--- src/rtl/cis_pkg.sv ---
// -----------------------------------------------------------------------------
// cis_pkg
// Shared definitions for the CIS line scheduler:
//   - default geometry (pixels per sub-line, skipped dummy pixels, widths)
//   - colour codes carried on SI_CNT and in the write address
//   - write-address field offsets, expressed as functions of the pixel width
//   - FSM state encoding
// -----------------------------------------------------------------------------
package cis_pkg;

    localparam int PIX_CNT_DEF  = 2592;
    localparam int SKIP_PIX_DEF = 16;
    localparam int DATA_W_DEF   = 16;
    localparam int PIX_W_DEF    = 12;

    localparam int COL_W = 2;

    localparam logic [COL_W-1:0] COL_R = 2'd0;
    localparam logic [COL_W-1:0] COL_G = 2'd1;
    localparam logic [COL_W-1:0] COL_B = 2'd2;

    // WR_ADDR = {bank, colour, pixel}
    localparam int ADDR_PIX_LSB = 0;

    function automatic int addr_col_lsb(input int pix_w);
        return pix_w;
    endfunction

    function automatic int addr_bank_bit(input int pix_w);
        return pix_w + COL_W;
    endfunction

    // Colour that must follow a completed sub-line within a triplet.
    function automatic logic [COL_W-1:0] next_col(input logic [COL_W-1:0] col);
        case (col)
            COL_R:   return COL_G;
            COL_G:   return COL_B;
            default: return COL_R;
        endcase
    endfunction

    typedef enum logic [1:0] {
        ST_IDLE    = 2'd0,
        ST_SKIP    = 2'd1,
        ST_CAPTURE = 2'd2,
        ST_WAIT_SI = 2'd3
    } state_e;

endpackage

--- src/rtl/cis_bank_tracker.sv ---
// -----------------------------------------------------------------------------
// cis_bank_tracker
// Owns the ping-pong bank ownership state of the RGB line buffer.
//   CLK, RST       : clock, synchronous active-high reset
//   commit_i       : pulse, a non-dropped triplet has just been fully written
//                    into the current write bank
//   release_i[1:0] : per-bank pulse from the reader, bank has been consumed
//   full_o[1:0]    : bank holds a complete triplet awaiting readout
//   wbank_o        : bank the next triplet is written into
//   tgt_full_o     : the bank the next triplet would target is full; looks
//                    through a commit happening this cycle so a red SI that
//                    lands right on a completion sees the post-toggle bank
// -----------------------------------------------------------------------------
module cis_bank_tracker (
    input  logic       CLK,
    input  logic       RST,
    input  logic       commit_i,
    input  logic [1:0] release_i,
    output logic [1:0] full_o,
    output logic       wbank_o,
    output logic       tgt_full_o
);

    logic [1:0] full_q, full_d;
    logic       wbank_q, wbank_d;

    always_comb begin
        // Releases of banks that are not full simply clear an already-clear bit.
        full_d  = full_q & ~release_i;
        wbank_d = wbank_q;
        if (commit_i) begin
            full_d[wbank_q] = 1'b1;
            wbank_d         = ~wbank_q;
        end
    end

    assign tgt_full_o = commit_i ? full_q[~wbank_q] : full_q[wbank_q];
    assign full_o     = full_q;
    assign wbank_o    = wbank_q;

    always_ff @(posedge CLK) begin
        if (RST) begin
            full_q  <= 2'b00;
            wbank_q <= 1'b0;
        end else begin
            full_q  <= full_d;
            wbank_q <= wbank_d;
        end
    end

endmodule

--- src/rtl/cis_line_scheduler.sv ---
// -----------------------------------------------------------------------------
// cis_line_scheduler
// Sequences CIS pixel capture for the R, G and B sub-lines started by SI and
// writes them into a two-bank RGB line buffer, handing completed triplets to
// the reader via BANK_FULL / BANK_RELEASE.  Triplets that find their target
// bank still held by the reader are dropped and counted.
//
// Ports:
//   CLK, RST       : clock, synchronous active-high reset
//   ENABLE         : capture enable, only looked at in IDLE
//   SI, SI_CNT     : sensor start pulse and the colour of that sub-line
//   PIX_VALID/DATA : ADC sample strobe and sample
//   WR_EN/ADDR/DATA: line-buffer write port, WR_ADDR = {bank, colour, pixel}
//   BANK_FULL      : per-bank "complete triplet waiting" flags
//   BANK_RELEASE   : per-bank pulse from the reader
//   LINE_NUM       : completed triplets (wraps)
//   DROP_CNT       : dropped triplets (saturates)
//   LINE_ERR       : sticky, a sub-line was cut short by an early SI
//
// Build option: define CIS_SCHED_TEST_PATTERN_EN to replace PIX_DATA with
// {colour, LINE_NUM[5:0], pixel index} on WR_DATA; timing is unchanged.
// -----------------------------------------------------------------------------
module cis_line_scheduler
    import cis_pkg::*;
#(
    parameter int PIX_CNT  = PIX_CNT_DEF,
    parameter int SKIP_PIX = SKIP_PIX_DEF,
    parameter int DATA_W   = DATA_W_DEF,
    parameter int PIX_W    = PIX_W_DEF
) (
    input  logic              CLK,
    input  logic              RST,
    input  logic              ENABLE,
    input  logic              SI,
    input  logic [1:0]        SI_CNT,
    input  logic              PIX_VALID,
    input  logic [DATA_W-1:0] PIX_DATA,
    output logic              WR_EN,
    output logic [PIX_W+2:0]  WR_ADDR,
    output logic [DATA_W-1:0] WR_DATA,
    output logic [1:0]        BANK_FULL,
    input  logic [1:0]        BANK_RELEASE,
    output logic [15:0]       LINE_NUM,
    output logic [15:0]       DROP_CNT,
    output logic              LINE_ERR
);

    localparam int AW       = PIX_W + 3;
    localparam int COL_LSB  = addr_col_lsb(PIX_W);
    localparam int BANK_BIT = addr_bank_bit(PIX_W);

    localparam logic [PIX_W-1:0] LAST_PIX  = PIX_W'(PIX_CNT - 1);
    localparam logic [PIX_W-1:0] LAST_SKIP = PIX_W'(SKIP_PIX - 1);

    state_e             state_q, state_d;
    logic               si_q, si_d;
    logic [COL_W-1:0]   cur_col_q, cur_col_d;
    logic               col_vld_q, col_vld_d;   // cur_col holds a real colour
    logic [COL_W-1:0]   exp_col_q, exp_col_d;
    logic [PIX_W-1:0]   cnt_q, cnt_d;           // skip count, then pixel index
    logic               drop_q, drop_d;         // current triplet is dropped
    logic               line_err_q, line_err_d;
    logic               wr_en_q, wr_en_d;
    logic [AW-1:0]      wr_addr_q, wr_addr_d;
    logic [DATA_W-1:0]  wr_data_q, wr_data_d;
    logic               complete_q, complete_d; // high on the last blue write
    logic               done_drop_q, done_drop_d;
    logic [15:0]        line_num_q, line_num_d;
    logic [15:0]        drop_cnt_q, drop_cnt_d;

    logic si_rise, flush, rise, rise_r;
    logic start_trip, abort;
    logic commit, drop_evt;
    logic wbank, tgt_full;

    // Completion takes effect on the edge that ends the last blue write cycle.
    assign commit   = complete_q & ~done_drop_q;
    assign drop_evt = complete_q &  done_drop_q;

    cis_bank_tracker u_banks (
        .CLK        (CLK),
        .RST        (RST),
        .commit_i   (commit),
        .release_i  (BANK_RELEASE),
        .full_o     (BANK_FULL),
        .wbank_o    (wbank),
        .tgt_full_o (tgt_full)
    );

    // A rise repeating the colour already latched is a flush pulse; the very
    // first rise after reset can never be one.
    assign si_rise = SI & ~si_q;
    assign flush   = si_rise & col_vld_q & (SI_CNT == cur_col_q);
    assign rise    = si_rise & ~flush;
    assign rise_r  = rise & (SI_CNT == COL_R);

    always_comb begin
        // NOTE: every signal assigned here gets a default first, so no path
        // can leave one unassigned and infer a latch.
        state_d     = state_q;
        si_d        = SI;
        cur_col_d   = si_rise ? SI_CNT : cur_col_q;
        col_vld_d   = col_vld_q | si_rise;
        exp_col_d   = exp_col_q;
        cnt_d       = cnt_q;
        drop_d      = drop_q;
        line_err_d  = line_err_q;
        wr_en_d     = 1'b0;
        wr_addr_d   = wr_addr_q;
        wr_data_d   = wr_data_q;
        complete_d  = 1'b0;
        done_drop_d = done_drop_q;
        start_trip  = 1'b0;
        abort       = 1'b0;

        case (state_q)
            ST_IDLE: begin
                // Capture only ever starts on red; G/B rises here are ignored.
                if (rise_r && ENABLE) start_trip = 1'b1;
            end

            ST_SKIP: begin
                if (rise) begin
                    abort = 1'b1;
                end else if (PIX_VALID) begin
                    if (cnt_q == LAST_SKIP) begin
                        state_d = ST_CAPTURE;
                        cnt_d   = '0;
                    end else begin
                        cnt_d = cnt_q + PIX_W'(1);
                    end
                end
            end

            ST_CAPTURE: begin
                if (rise) begin
                    abort = 1'b1;
                end else if (PIX_VALID) begin
                    // Dropped triplets keep counting but never write.
                    wr_en_d                           = ~drop_q;
                    wr_addr_d[BANK_BIT]               = wbank;
                    wr_addr_d[COL_LSB +: COL_W]       = cur_col_q;
                    wr_addr_d[ADDR_PIX_LSB +: PIX_W]  = cnt_q;
`ifdef CIS_SCHED_TEST_PATTERN_EN
                    wr_data_d = DATA_W'({cur_col_q, line_num_q[5:0], cnt_q});
`else
                    wr_data_d = PIX_DATA;
`endif
                    if (cnt_q == LAST_PIX) begin
                        cnt_d = '0;
                        if (cur_col_q == COL_B) begin
                            complete_d  = 1'b1;
                            done_drop_d = drop_q;
                            exp_col_d   = COL_R;
                            state_d     = ST_IDLE;
                        end else begin
                            exp_col_d = next_col(cur_col_q);
                            state_d   = ST_WAIT_SI;
                        end
                    end else begin
                        cnt_d = cnt_q + PIX_W'(1);
                    end
                end
            end

            ST_WAIT_SI: begin
                if (rise) begin
                    if (SI_CNT == exp_col_q) begin
                        state_d = ST_SKIP;
                        cnt_d   = '0;
                    end else begin
                        abort = 1'b1;
                    end
                end
            end

            default: state_d = ST_IDLE;
        endcase

        // Out-of-order or early SI: the partial triplet is abandoned, and a
        // red rise immediately begins a fresh one.
        if (abort) begin
            line_err_d = 1'b1;
            exp_col_d  = COL_R;
            state_d    = ST_IDLE;
            start_trip = rise_r;
        end

        // The drop decision for the whole triplet is taken at its red rise.
        if (start_trip) begin
            state_d   = ST_SKIP;
            cnt_d     = '0;
            drop_d    = tgt_full;
            exp_col_d = COL_R;
        end

        line_num_d = commit ? line_num_q + 16'd1 : line_num_q;
        drop_cnt_d = (drop_evt && drop_cnt_q != 16'hFFFF) ? drop_cnt_q + 16'd1 : drop_cnt_q;
    end

    // NOTE: sequential state uses non-blocking assignments only, so every flop
    // samples the values computed before this edge regardless of block order.
    always_ff @(posedge CLK) begin
        if (RST) begin
            state_q     <= ST_IDLE;
            si_q        <= 1'b0;
            cur_col_q   <= COL_R;
            col_vld_q   <= 1'b0;
            exp_col_q   <= COL_R;
            cnt_q       <= '0;
            drop_q      <= 1'b0;
            line_err_q  <= 1'b0;
            wr_en_q     <= 1'b0;
            wr_addr_q   <= '0;
            wr_data_q   <= '0;
            complete_q  <= 1'b0;
            done_drop_q <= 1'b0;
            line_num_q  <= '0;
            drop_cnt_q  <= '0;
        end else begin
            state_q     <= state_d;
            si_q        <= si_d;
            cur_col_q   <= cur_col_d;
            col_vld_q   <= col_vld_d;
            exp_col_q   <= exp_col_d;
            cnt_q       <= cnt_d;
            drop_q      <= drop_d;
            line_err_q  <= line_err_d;
            wr_en_q     <= wr_en_d;
            wr_addr_q   <= wr_addr_d;
            wr_data_q   <= wr_data_d;
            complete_q  <= complete_d;
            done_drop_q <= done_drop_d;
            line_num_q  <= line_num_d;
            drop_cnt_q  <= drop_cnt_d;
        end
    end

    assign WR_EN    = wr_en_q;
    assign WR_ADDR  = wr_addr_q;
    assign WR_DATA  = wr_data_q;
    assign LINE_NUM = line_num_q;
    assign DROP_CNT = drop_cnt_q;
    assign LINE_ERR = line_err_q;

endmodule

--- config.mk ---
export PLATFORM = ihp-sg13g2
export DESIGN_NAME = cis_line_scheduler
export DESIGN_NICKNAME = d
export VERILOG_FILES = /design/src/rtl/cis_pkg.sv /design/src/rtl/cis_bank_tracker.sv /design/src/rtl/cis_line_scheduler.sv
export SDC_FILE = /design/constraint.sdc
export NUM_CORES = 1
export LEC_CHECK = 0
export BUFFER_PORTS_ARGS = -buffer_cell sg13g2_buf_2
export CORE_MARGIN = 22
export CORE_UTILIZATION = 35
export DETAILED_ROUTE_END_ITERATION = 12
export PLACE_DENSITY = 0.66
export SKIP_LAST_GASP = 1
export SYNTH_ARGS = -nofsm -noshare
export SYNTH_HDL_FRONTEND = slang
export SYNTH_HIERARCHICAL = 1
export SYNTH_SLANG_ARGS = --single-unit
--- constraint.sdc ---
create_clock -name CLK -period 2.2 [get_ports CLK]
set_clock_uncertainty 0.1 [all_clocks]
set_input_delay 0.44 -clock CLK [delete_from_list [all_inputs] [get_ports CLK]]
set_output_delay 0.44 -clock CLK [all_outputs]
set_load 0.02 [all_outputs]
==> impl_metrics.py, run 1 <==
metrics = {
    "outcome": {
        "outcome": "finished with violations",
        "violations": "max-fanout violations",
    },
    "clock_network": {
        "clock_path_buffers": 2,
        "cts_made_buffers": 17,
        "cts_resized": 0,
        "clkSinkCount": 91,
        "h-tree-depth": 4,
        "clk_pin_slew_ns": 0.03,
        "cts-hold-fix-buffers": 0,
        "cts_tree": "built",
        "postCtsSetupRepairBufs": 0,
        "root_buffer": "buf_8",
        "clk_latency_ns": 0.30,
    },
    "sta": {
        "fanout_violations": 1,
        "whs_ns": 0.1740,
        "final.setup.tns_ns": 0,
        "drv_slew": 0,
        "rsz0062_at_grt": "no",
        "relSlewSlack_pct": 84.10,
        "worst_pin_slew_ns": 0.3987,
        "hold_viol": 0,
        "final.min_clock_period_ns": 1.663,
        "setup_viol": 0,
        "finalCritPeriodShare_pct": 75.57,
        "max_freq_mhz": 601.5,
    },
    "yosys": {
        "yosysWarningCount": 4,
        "synth_cell_types": 35,
        "synth.avg_cell_area_sq_um": 16.74,
        "synthesis.area_sq_um": 8087,
        "ys_seq_area_share_pct": 55.13,
        "syn_inst": 483,
        "ys.flop_type": "dfrbpq_1",
        "ys_ff_latch": 91,
    },
    "pwr": {
        "worst_ir_drop_vdd_mv": 3.600,
        "p_per_area_nw_per_um2": 382.5,
        "power_frac_seq_pct": 57.1,
        "power_switching_uw": 572.1,
        "pwr-share-clk_pct": 40.8,
        "p_leak_nw": 838.3,
        "p_comb_share_pct": 2.1,
        "p_sw_share_pct": 14.53,
        "intPower_mw": 3.365,
        "finalPower_mw": 3.938,
    },
    "worst_setup_path": {
        "crit_arrival_ns": 1.73,
        "cp_slowest_stage_delay_ns": 0.30,
        "cp_max_fo": 8,
        "required_ns": 2.27,
        "path_cells": "xor2_1, or3_1, a21oi_1, buf_2, buf_1, nand2_1, a21oi_1",
        "setup.worst_path.start_class": "register",
        "critPathMostFrequentCell": "a21oi_1",
        "cp-end-kind": "register",
        "worstSetupPathType": "reg2reg",
        "cpMaxStageDelayCell": "a21oi_1",
    },
    "die": {
        "std_cell_rows": 40,
        "die_height_microns": 196.0,
        "core_sq_um": 22930,
        "nWellTaps": 0,
        "die_w_microns": 196.0,
        "top_level_ports": 92,
        "die-area_sq_um": 38420,
        "initial_core_util_pct": 35.26,
    },
    "grt": {
        "grtUsageTotal_pct": 5.522,
        "grt_use_metal4_pct": 0.06932,
        "use_metal2_pct": 13.99,
        "grt_pass1_vias": 3730,
        "busiest_layer": "Metal2",
        "overflow": 0,
        "grt_use_metal3_pct": 8.636,
        "antenna_found_initial": 0,
        "grt_max_degree": 17,
        "grt_pass1_wl_microns": 24330,
    },
    "placement": {
        "dp_hpwl_microns": 12140,
        "gp_congestion": 0.5518,
        "io_buffers": 91,
    },
    "finish": {
        "nets": 704,
        "drive_gt1_share_pct": 17.16,
        "final_common_cell": "buf_2",
        "finish.utilization_pct": 44.89,
        "n_antenna_cell": 0,
        "nFillCells": 1376,
        "layout_common_cells": "buf_2, dfrbpq_1, tiehi",
        "syn2layout_area_growth_pct": 27.31,
    },
    "job": {
        "cap_violations": 0,
    },
    "drt": {
        "drcViolationCount": 0,
        "wirelength_microns": 15360,
        "drtIter0Drc": 208,
        "detail_route.first_pass.iterations": 4,
        "wl_per_cell_microns": 22.52,
        "vias": 3663,
        "final_antenna_net_count": 0,
        "vias_per_cell": 5.371,
    },
    "hold_path": {
        "hold_path_class": "reg2reg",
    },
}
registers in the layout, indices dropped and copies added, names as in the netlist:
name             cells
drop_q               1
done_drop_q          1
state_q              2
u_banks/full_o       2
si_q                 1
cnt_q               12
complete_q           1
WR_ADDR             15
col_vld_q            1
WR_EN                1
DROP_CNT            16
cur_col_q            2
LINE_ERR             1
exp_col_q            2
WR_DATA             16
LINE_NUM            16
u_banks/wbank_o      1
critical path: cells and delay by family (launching register included):
family / cells / cell delay (ns)
AO/OA/AOI/OAI: 2 / 0.38
buffers and inverters: 2 / 0.36
XOR/XNOR: 1 / 0.15
AND/OR/NAND/NOR: 2 / 0.29
flip-flops: 1 / 0.25
layout make-up:
type,count,area (sq um),area share (%)
inverter,18,97.98,0.9517
timing repair buffer,117,1025,9.958
multi-input combinational,343,3277,31.83
tie,91,660.4,6.415
sequential,91,4458,43.30
clock inverter,5,27.22,0.2644
clock buffer,17,749.3,7.279
path summary, 6_finish.rpt:
check,start,endpoint,slack (ns),depth (start not counted)
setup / recovery,cur_col_q[0],WR_ADDR[8],0.54,7
hold / removal,drop_q,WR_EN,0.17,1
setup reg to reg,cur_col_q[0],WR_ADDR[8],0.54,7
hold reg to reg,drop_q,WR_EN,0.17,1
power by group through the flow:
stage               Sequential [mW]  Combinational, mW  Clock (mW)
floorplan                      2.27             0.0508           0
global placement               2.27             0.0779           0
detailed placement             2.27             0.0798           0
CTS                            2.25             0.0802        1.65
global route                   2.25             0.0932        1.71
finish                         2.25             0.0824        1.61
cells by family (layout without fill, tap and decap cells):
| logic type | after synthesis | after routing | synth area share, % |
|---|---|---|---|
| muxes | 2 | 2 | 0.4487 |
| and+or+nand+nor | 231 | 231 | 24.39 |
| buffers and inverters | 47 | 157 | 4.173 |
| DFF | 91 | 91 | 55.13 |
| AOI/OAI and AO/OA | 65 | 65 | 7.604 |
| xor gates and xnor gates | 45 | 45 | 8.077 |
| other | 2 | 91 | 0.1795 |
layer usage:
layer	vias to the layer above	wire, microns
Metal5	-	0
Metal4	0	244
Metal3	64	6724
Metal2	1632	8393
Metal1	1967	-
per-stage QoR:
stage,instance area [sq um],setup slack [ns],cells
6_report,10290,0.5374,682
3_3_place_gp,9518,0.3538,660
4_1_cts,10290,0.5181,682
3_5_place_dp,9518,0.2543,660
2_1_floorplan,8733,0.6933,572
5_1_grt,10290,0.3811,682
Yosys cell counts, types with 6 or more instances:
master / number / area (sq um)
nor2b_1: 6 / 54.43
buf_1: 24 / 174.2
nor3_1: 15 / 136.1
a21oi_1: 51 / 462.7
nor2_1: 58 / 420.9
xnor2_1: 24 / 348.4
nor4_1: 8 / 87.09
xor2_1: 21 / 304.8
nand4_1: 10 / 108.9
inv_1: 18 / 97.98
and4_1: 6 / 87.09
dfrbpq_1: 91 / 4458
nand2_1: 87 / 631.4
nand3_1: 12 / 108.9
nand2b_1: 9 / 81.65
(Power assumes the default switching activity.)
==> inputs of run 2 (changes only) <==
clock period = 1.7 ns   (was 2.2 ns; I/O delays follow)
==> impl_metrics.py, run 2 (synthesis results as in run 1) <==
metrics = {
    "drt": {
        "drcViolationCount": 0,
        "wl_per_cell_microns": 22.41,
        "vias_per_cell": 5.368,
        "drtIter0Drc": 155,
        "final_antenna_net_count": 0,
        "detail_route.first_pass.iterations": 4,
        "vias": 3747,
        "wirelength_microns": 15640,
    },
    "die": {
        "top_level_ports": 92,
        "die_w_microns": 196.0,
        "nWellTaps": 0,
        "initial_core_util_pct": 35.26,
        "die_height_microns": 196.0,
        "std_cell_rows": 40,
        "core_sq_um": 22930,
        "die-area_sq_um": 38420,
    },
    "worst_setup_path": {
        "cp_max_fo": 6,
        "cp-end-kind": "register",
        "crit_arrival_ns": 1.65,
        "required_ns": 1.77,
        "crit_path_start": "cnt_q[0]",
        "setup.worst_path.start_class": "register",
        "worstSetupPathType": "reg2reg",
        "reg2reg_from": "cnt_q[0]",
        "r2r_slack_ns": 0.13,
    },
    "clock_network": {
        "cts-hold-fix-buffers": 0,
        "clk_latency_ns": 0.30,
        "cts_made_buffers": 17,
        "postCtsSetupRepairBufs": 0,
        "root_buffer": "buf_8",
        "cts_tree": "built",
        "clock_path_buffers": 2,
        "h-tree-depth": 4,
        "cts_resized": 0,
        "clk_pin_slew_ns": 0.03,
        "clkSinkCount": 91,
    },
    "sta": {
        "final.min_clock_period_ns": 1.573,
        "relSlewSlack_pct": 85.63,
        "final.setup.tns_ns": 0,
        "worst_pin_slew_ns": 0.3604,
        "setup_viol": 0,
        "rsz0062_at_grt": "no",
        "finalCritPeriodShare_pct": 92.55,
        "fanout_violations": 1,
        "hold_viol": 0,
        "max_freq_mhz": 635.6,
        "drv_slew": 0,
    },
    "pwr": {
        "p_leak_nw": 832.3,
        "p_per_area_nw_per_um2": 489.5,
        "worst_ir_drop_vdd_mv": 8.477,
    },
    "finish": {
        "final_common_cell": "buf_2",
        "nets": 720,
        "nFillCells": 1367,
        "finish.utilization_pct": 45.41,
        "syn2layout_area_growth_pct": 28.79,
        "final_cells": 698,
        "drive_gt1_share_pct": 17.05,
        "n_antenna_cell": 0,
        "layout_common_cells": "buf_2, dfrbpq_1, tiehi",
    },
    "grt": {
        "antenna_found_initial": 0,
        "overflow": 0,
        "grt_pass1_vias": 3865,
        "grtUsageTotal_pct": 5.661,
        "grt_max_degree": 17,
        "grt_pass1_wl_microns": 24850,
    },
    "placement": {
        "dp_cells": 676,
        "dp_hpwl_microns": 12410,
        "gp_congestion": 0.5506,
        "io_buffers": 91,
    },
    "hold_path": {
        "min_from": "RST",
        "hold_path_class": "in2reg",
    },
    "outcome": {
        "violations": "max-fanout violations",
        "outcome": "finished with violations",
    },
    "job": {
        "cap_violations": 0,
    },
}
==> run 2: cell types whose count changed in the layout (fill, tap and decap cells not counted), sizes merged <==
| cell | before | now |
|---|---|---|
| buf | 134 | 150 |
==> run 2: final cells by class <==
| cell class | instances | area, sq um | area share (%) |
|---|---|---|---|
| inverters | 18 | 97.98 | 0.9408 |
| flip-flops and latches | 91 | 4458 | 42.80 |
| clock buffers | 17 | 749.3 | 7.195 |
| clock inverters | 5 | 27.22 | 0.2613 |
| multi-input cells | 343 | 3277 | 31.46 |
| tie cells | 91 | 660.4 | 6.341 |
| repair buffers | 133 | 1145 | 10.99 |
==> run 2: path summary, 6_finish.rpt <==
check,end,cells past startpoint
max,cnt_q[9],7
min,col_vld_q,2
max reg2reg,cnt_q[9],7
min reg2reg,WR_EN,1
==> run 2: layer usage <==
layer   part of all wire (%)  up-vias  wire length (microns)  track usage, %
Metal1                     -     2009                      -               -
Metal2                    55     1682                   8544           14.30
Metal3                    44       56                   6806           8.788
Metal4                   1.9        0                    292          0.1964
Metal5                     0        -                      0               0
==> run 2: where the power goes <==
part	internal (mW)	switching [mW]	total (mW)
clock	1.42	0.661	2.08
combinational	0.0339	0.0765	0.110
sequential	2.91	0.00430	2.91
total	4.36	0.741	5.10
==> run 2: worst max-delay path: stages (launching register included) <==
cell and delay (ns):
dfrbpq_1 0.24, and4_1 0.24, nand2_2 0.09, nor4_2 0.22, buf_1 0.15, a22oi_1 0.07
o21ai_1 0.24, nor2_1 0.09
==> run 2: stage by stage <==
stage | cell area, sq um | hold slack, ns | power (mW) | setup WS (ns)
after global routing | 10410 | 0.09480 | 5.238 | 0.04581
after detailed placement | 9638 | 0.1738 | 3.042 | 0.08230
after CTS | 10410 | 0.09062 | 5.140 | 0.1452
after global placement | 9638 | 0.1736 | 3.040 | 0.1394
final | 10410 | 0.09458 | 5.098 | 0.1266
after floorplan | 8733 | 0.1514 | 2.999 | 0.2378
==> inputs of run 3 (changes only) <==
BUFFER_PORTS_ARGS = not set   (was -buffer_cell sg13g2_buf_2)
CTS_BUF_LIST = sg13g2_buf_8   (was not set)
DONT_BUFFER_PORTS = 1   (was not set)
PLACE_DENSITY = 0.62   (was 0.66)
==> impl_metrics.py, run 3 (synthesis results as in run 1) <==
metrics = {
    "outcome": {
        "outcome": "finished with violations",
        "violations": "max-fanout violations",
    },
    "worst_setup_path": {
        "required_ns": 1.71,
        "path_cells": "xor2_1, nor3_1, nor4_1, a21o_1, a21o_1, nor2_1",
        "crit_arrival_ns": 1.53,
        "critPathTopFamily": "simple AND/OR/NAND/NOR gates",
        "critPathMostFrequentCell": "a21o_1",
        "setup.worst_path.start_class": "register",
        "r2r-end": "cnt_q[0]",
        "reg2reg_from": "cur_col_q[1]",
        "worstSetupPathType": "reg2reg",
        "cpMaxStageDelayCell": "nor4_1",
        "cp-end-kind": "register",
        "cp_slowest_stage_delay_ns": 0.26,
        "cp_max_fo": 8,
        "crit_buf_inv": 0,
        "r2r_slack_ns": 0.18,
        "reg2reg_depth": 6,
    },
    "finish": {
        "nets": 620,
        "nFillCells": 1435,
        "syn2layout_area_growth_pct": 13.37,
        "drive_gt1_share_pct": 4.348,
        "layout_common_cells": "dfrbpq_1, tiehi, nand2_1",
        "final_cells": 598,
        "n_antenna_cell": 0,
        "stdcell_area_sq_um": 9168,
        "seqCellArea_sq_um": 4458,
        "multi_input_area_sq_um": 3280,
    },
    "die": {
        "top_level_ports": 92,
        "core_sq_um": 22930,
        "initial_core_util_pct": 35.26,
        "die-area_sq_um": 38420,
        "std_cell_rows": 40,
        "die_height_microns": 196.0,
        "die_w_microns": 196.0,
        "nWellTaps": 0,
    },
    "drt": {
        "wl_metal3_microns": 6500,
        "vias": 3345,
        "detail_route.first_pass.iterations": 4,
        "vias_per_cell": 5.594,
        "topRoutingLayerUsed": "Metal4",
        "final_antenna_net_count": 0,
        "wl_per_cell_microns": 25.22,
        "drtIter0Drc": 213,
        "wl_metal4_microns": 271,
        "wl_metal2_microns": 8310,
        "drcViolationCount": 0,
        "wirelength_microns": 15080,
    },
    "placement": {
        "dp_hpwl_microns": 11760,
        "gp_congestion": 0.5512,
        "dp_cells": 576,
        "placed_area_sq_um": 8736,
        "io_buffers": 0,
    },
    "clock_network": {
        "cts-hold-fix-buffers": 0,
        "clk_latency_ns": 0.23,
        "clock_path_buffers": 2,
        "cts_tree": "built",
        "postCtsSetupRepairBufs": 0,
        "clkSinkCount": 91,
        "cts_made_buffers": 17,
        "clk_pin_slew_ns": 0.03,
        "root_buffer": "buf_8",
        "h-tree-depth": 4,
    },
    "sta": {
        "fanout_violations": 1,
        "hold_viol": 0,
        "relSlewSlack_pct": 84.99,
        "max_freq_mhz": 656.9,
        "rsz0062_at_grt": "no",
        "final.min_clock_period_ns": 1.522,
        "setup_viol": 0,
        "drv_slew": 0,
        "final.setup.tns_ns": 0,
        "finalCritPeriodShare_pct": 89.55,
        "worst_pin_slew_ns": 0.3762,
    },
    "pwr": {
        "p_per_area_nw_per_um2": 463.2,
        "worst_ir_drop_vdd_mv": 11.72,
        "p_leak_nw": 885.5,
    },
    "job": {
        "cap_violations": 0,
    },
    "hold_path": {
        "min_to": "LINE_NUM[15]",
        "hold_depth": 1,
        "hold_path_class": "in2reg",
        "min_from": "RST",
    },
    "grt": {
        "antenna_found_initial": 0,
        "grt_max_degree": 79,
        "grt_pass1_wl_microns": 23520,
        "overflow": 0,
        "grt_pass1_vias": 3422,
        "grtUsageTotal_pct": 5.439,
    },
}
## run 3: cell types whose count changed in the layout (fill, tap and decap cells not counted)
cell	before	now
buf_1	37	31
buf_16	16	0
buf_2	95	2
nand2_1	87	86
buf_8	1	17
nand2_2	1	2
buf_4	1	0
## run 3: how the worst max path moves through the flow
stage	from	endpoint	depth (start not counted)
2_1_floorplan	DROP_CNT[1]	DROP_CNT[12]	6
3_3_place_gp	SI_CNT[1]	WR_DATA[11]	7
3_5_place_dp	SI_CNT[1]	WR_DATA[15]	7
4_1_cts	cur_col_q[1]	WR_DATA[15]	7
5_1_grt	cur_col_q[1]	cnt_q[3]	6
6_report	cur_col_q[1]	cnt_q[0]	6
## run 3: where the power goes
part / switching [mW] / internal, mW
Clock: 0.538 / 0.737
Sequential: 0.00457 / 2.90
Combinational: 0.0488 / 0.0143
Total: 0.592 / 3.65
## run 3: final cells by class
class / count / share of cell area (%)
timing repair buffer: 33 / 2.652
sequential: 91 / 48.62
inverter: 18 / 1.069
clock inverter: 5 / 0.2969
tie: 91 / 7.204
clock buffer: 17 / 4.374
multi-input combinational: 343 / 35.78
## run 3: routing by layer
metal	up-vias	global-route usage (%)
Metal2	1482	14.12
Metal4	0	0
Metal5	-	0
Metal3	51	8.298
Metal1	1812	-
## run 3: timing repair
action | in CTS | in global routing
endpoints found under the setup margin | 0 | 6
endpoints found under the hold margin | 0 | 0
resized for setup | 0 | 1
## run 3: metrics by stage
stage                     setup slack [ns]  utilization, %  hold WS (ns)  power [mW]
after floorplan                     0.2378               -        0.1514       2.999
after global placement             0.08762           38.09        0.1739       2.994
after detailed placement           0.06211           38.09        0.1748       2.995
after CTS                           0.1216           39.96       0.07366       4.282
after global routing              0.009770           39.98       0.04089       4.376
final                               0.1777           39.98       0.06316       4.247
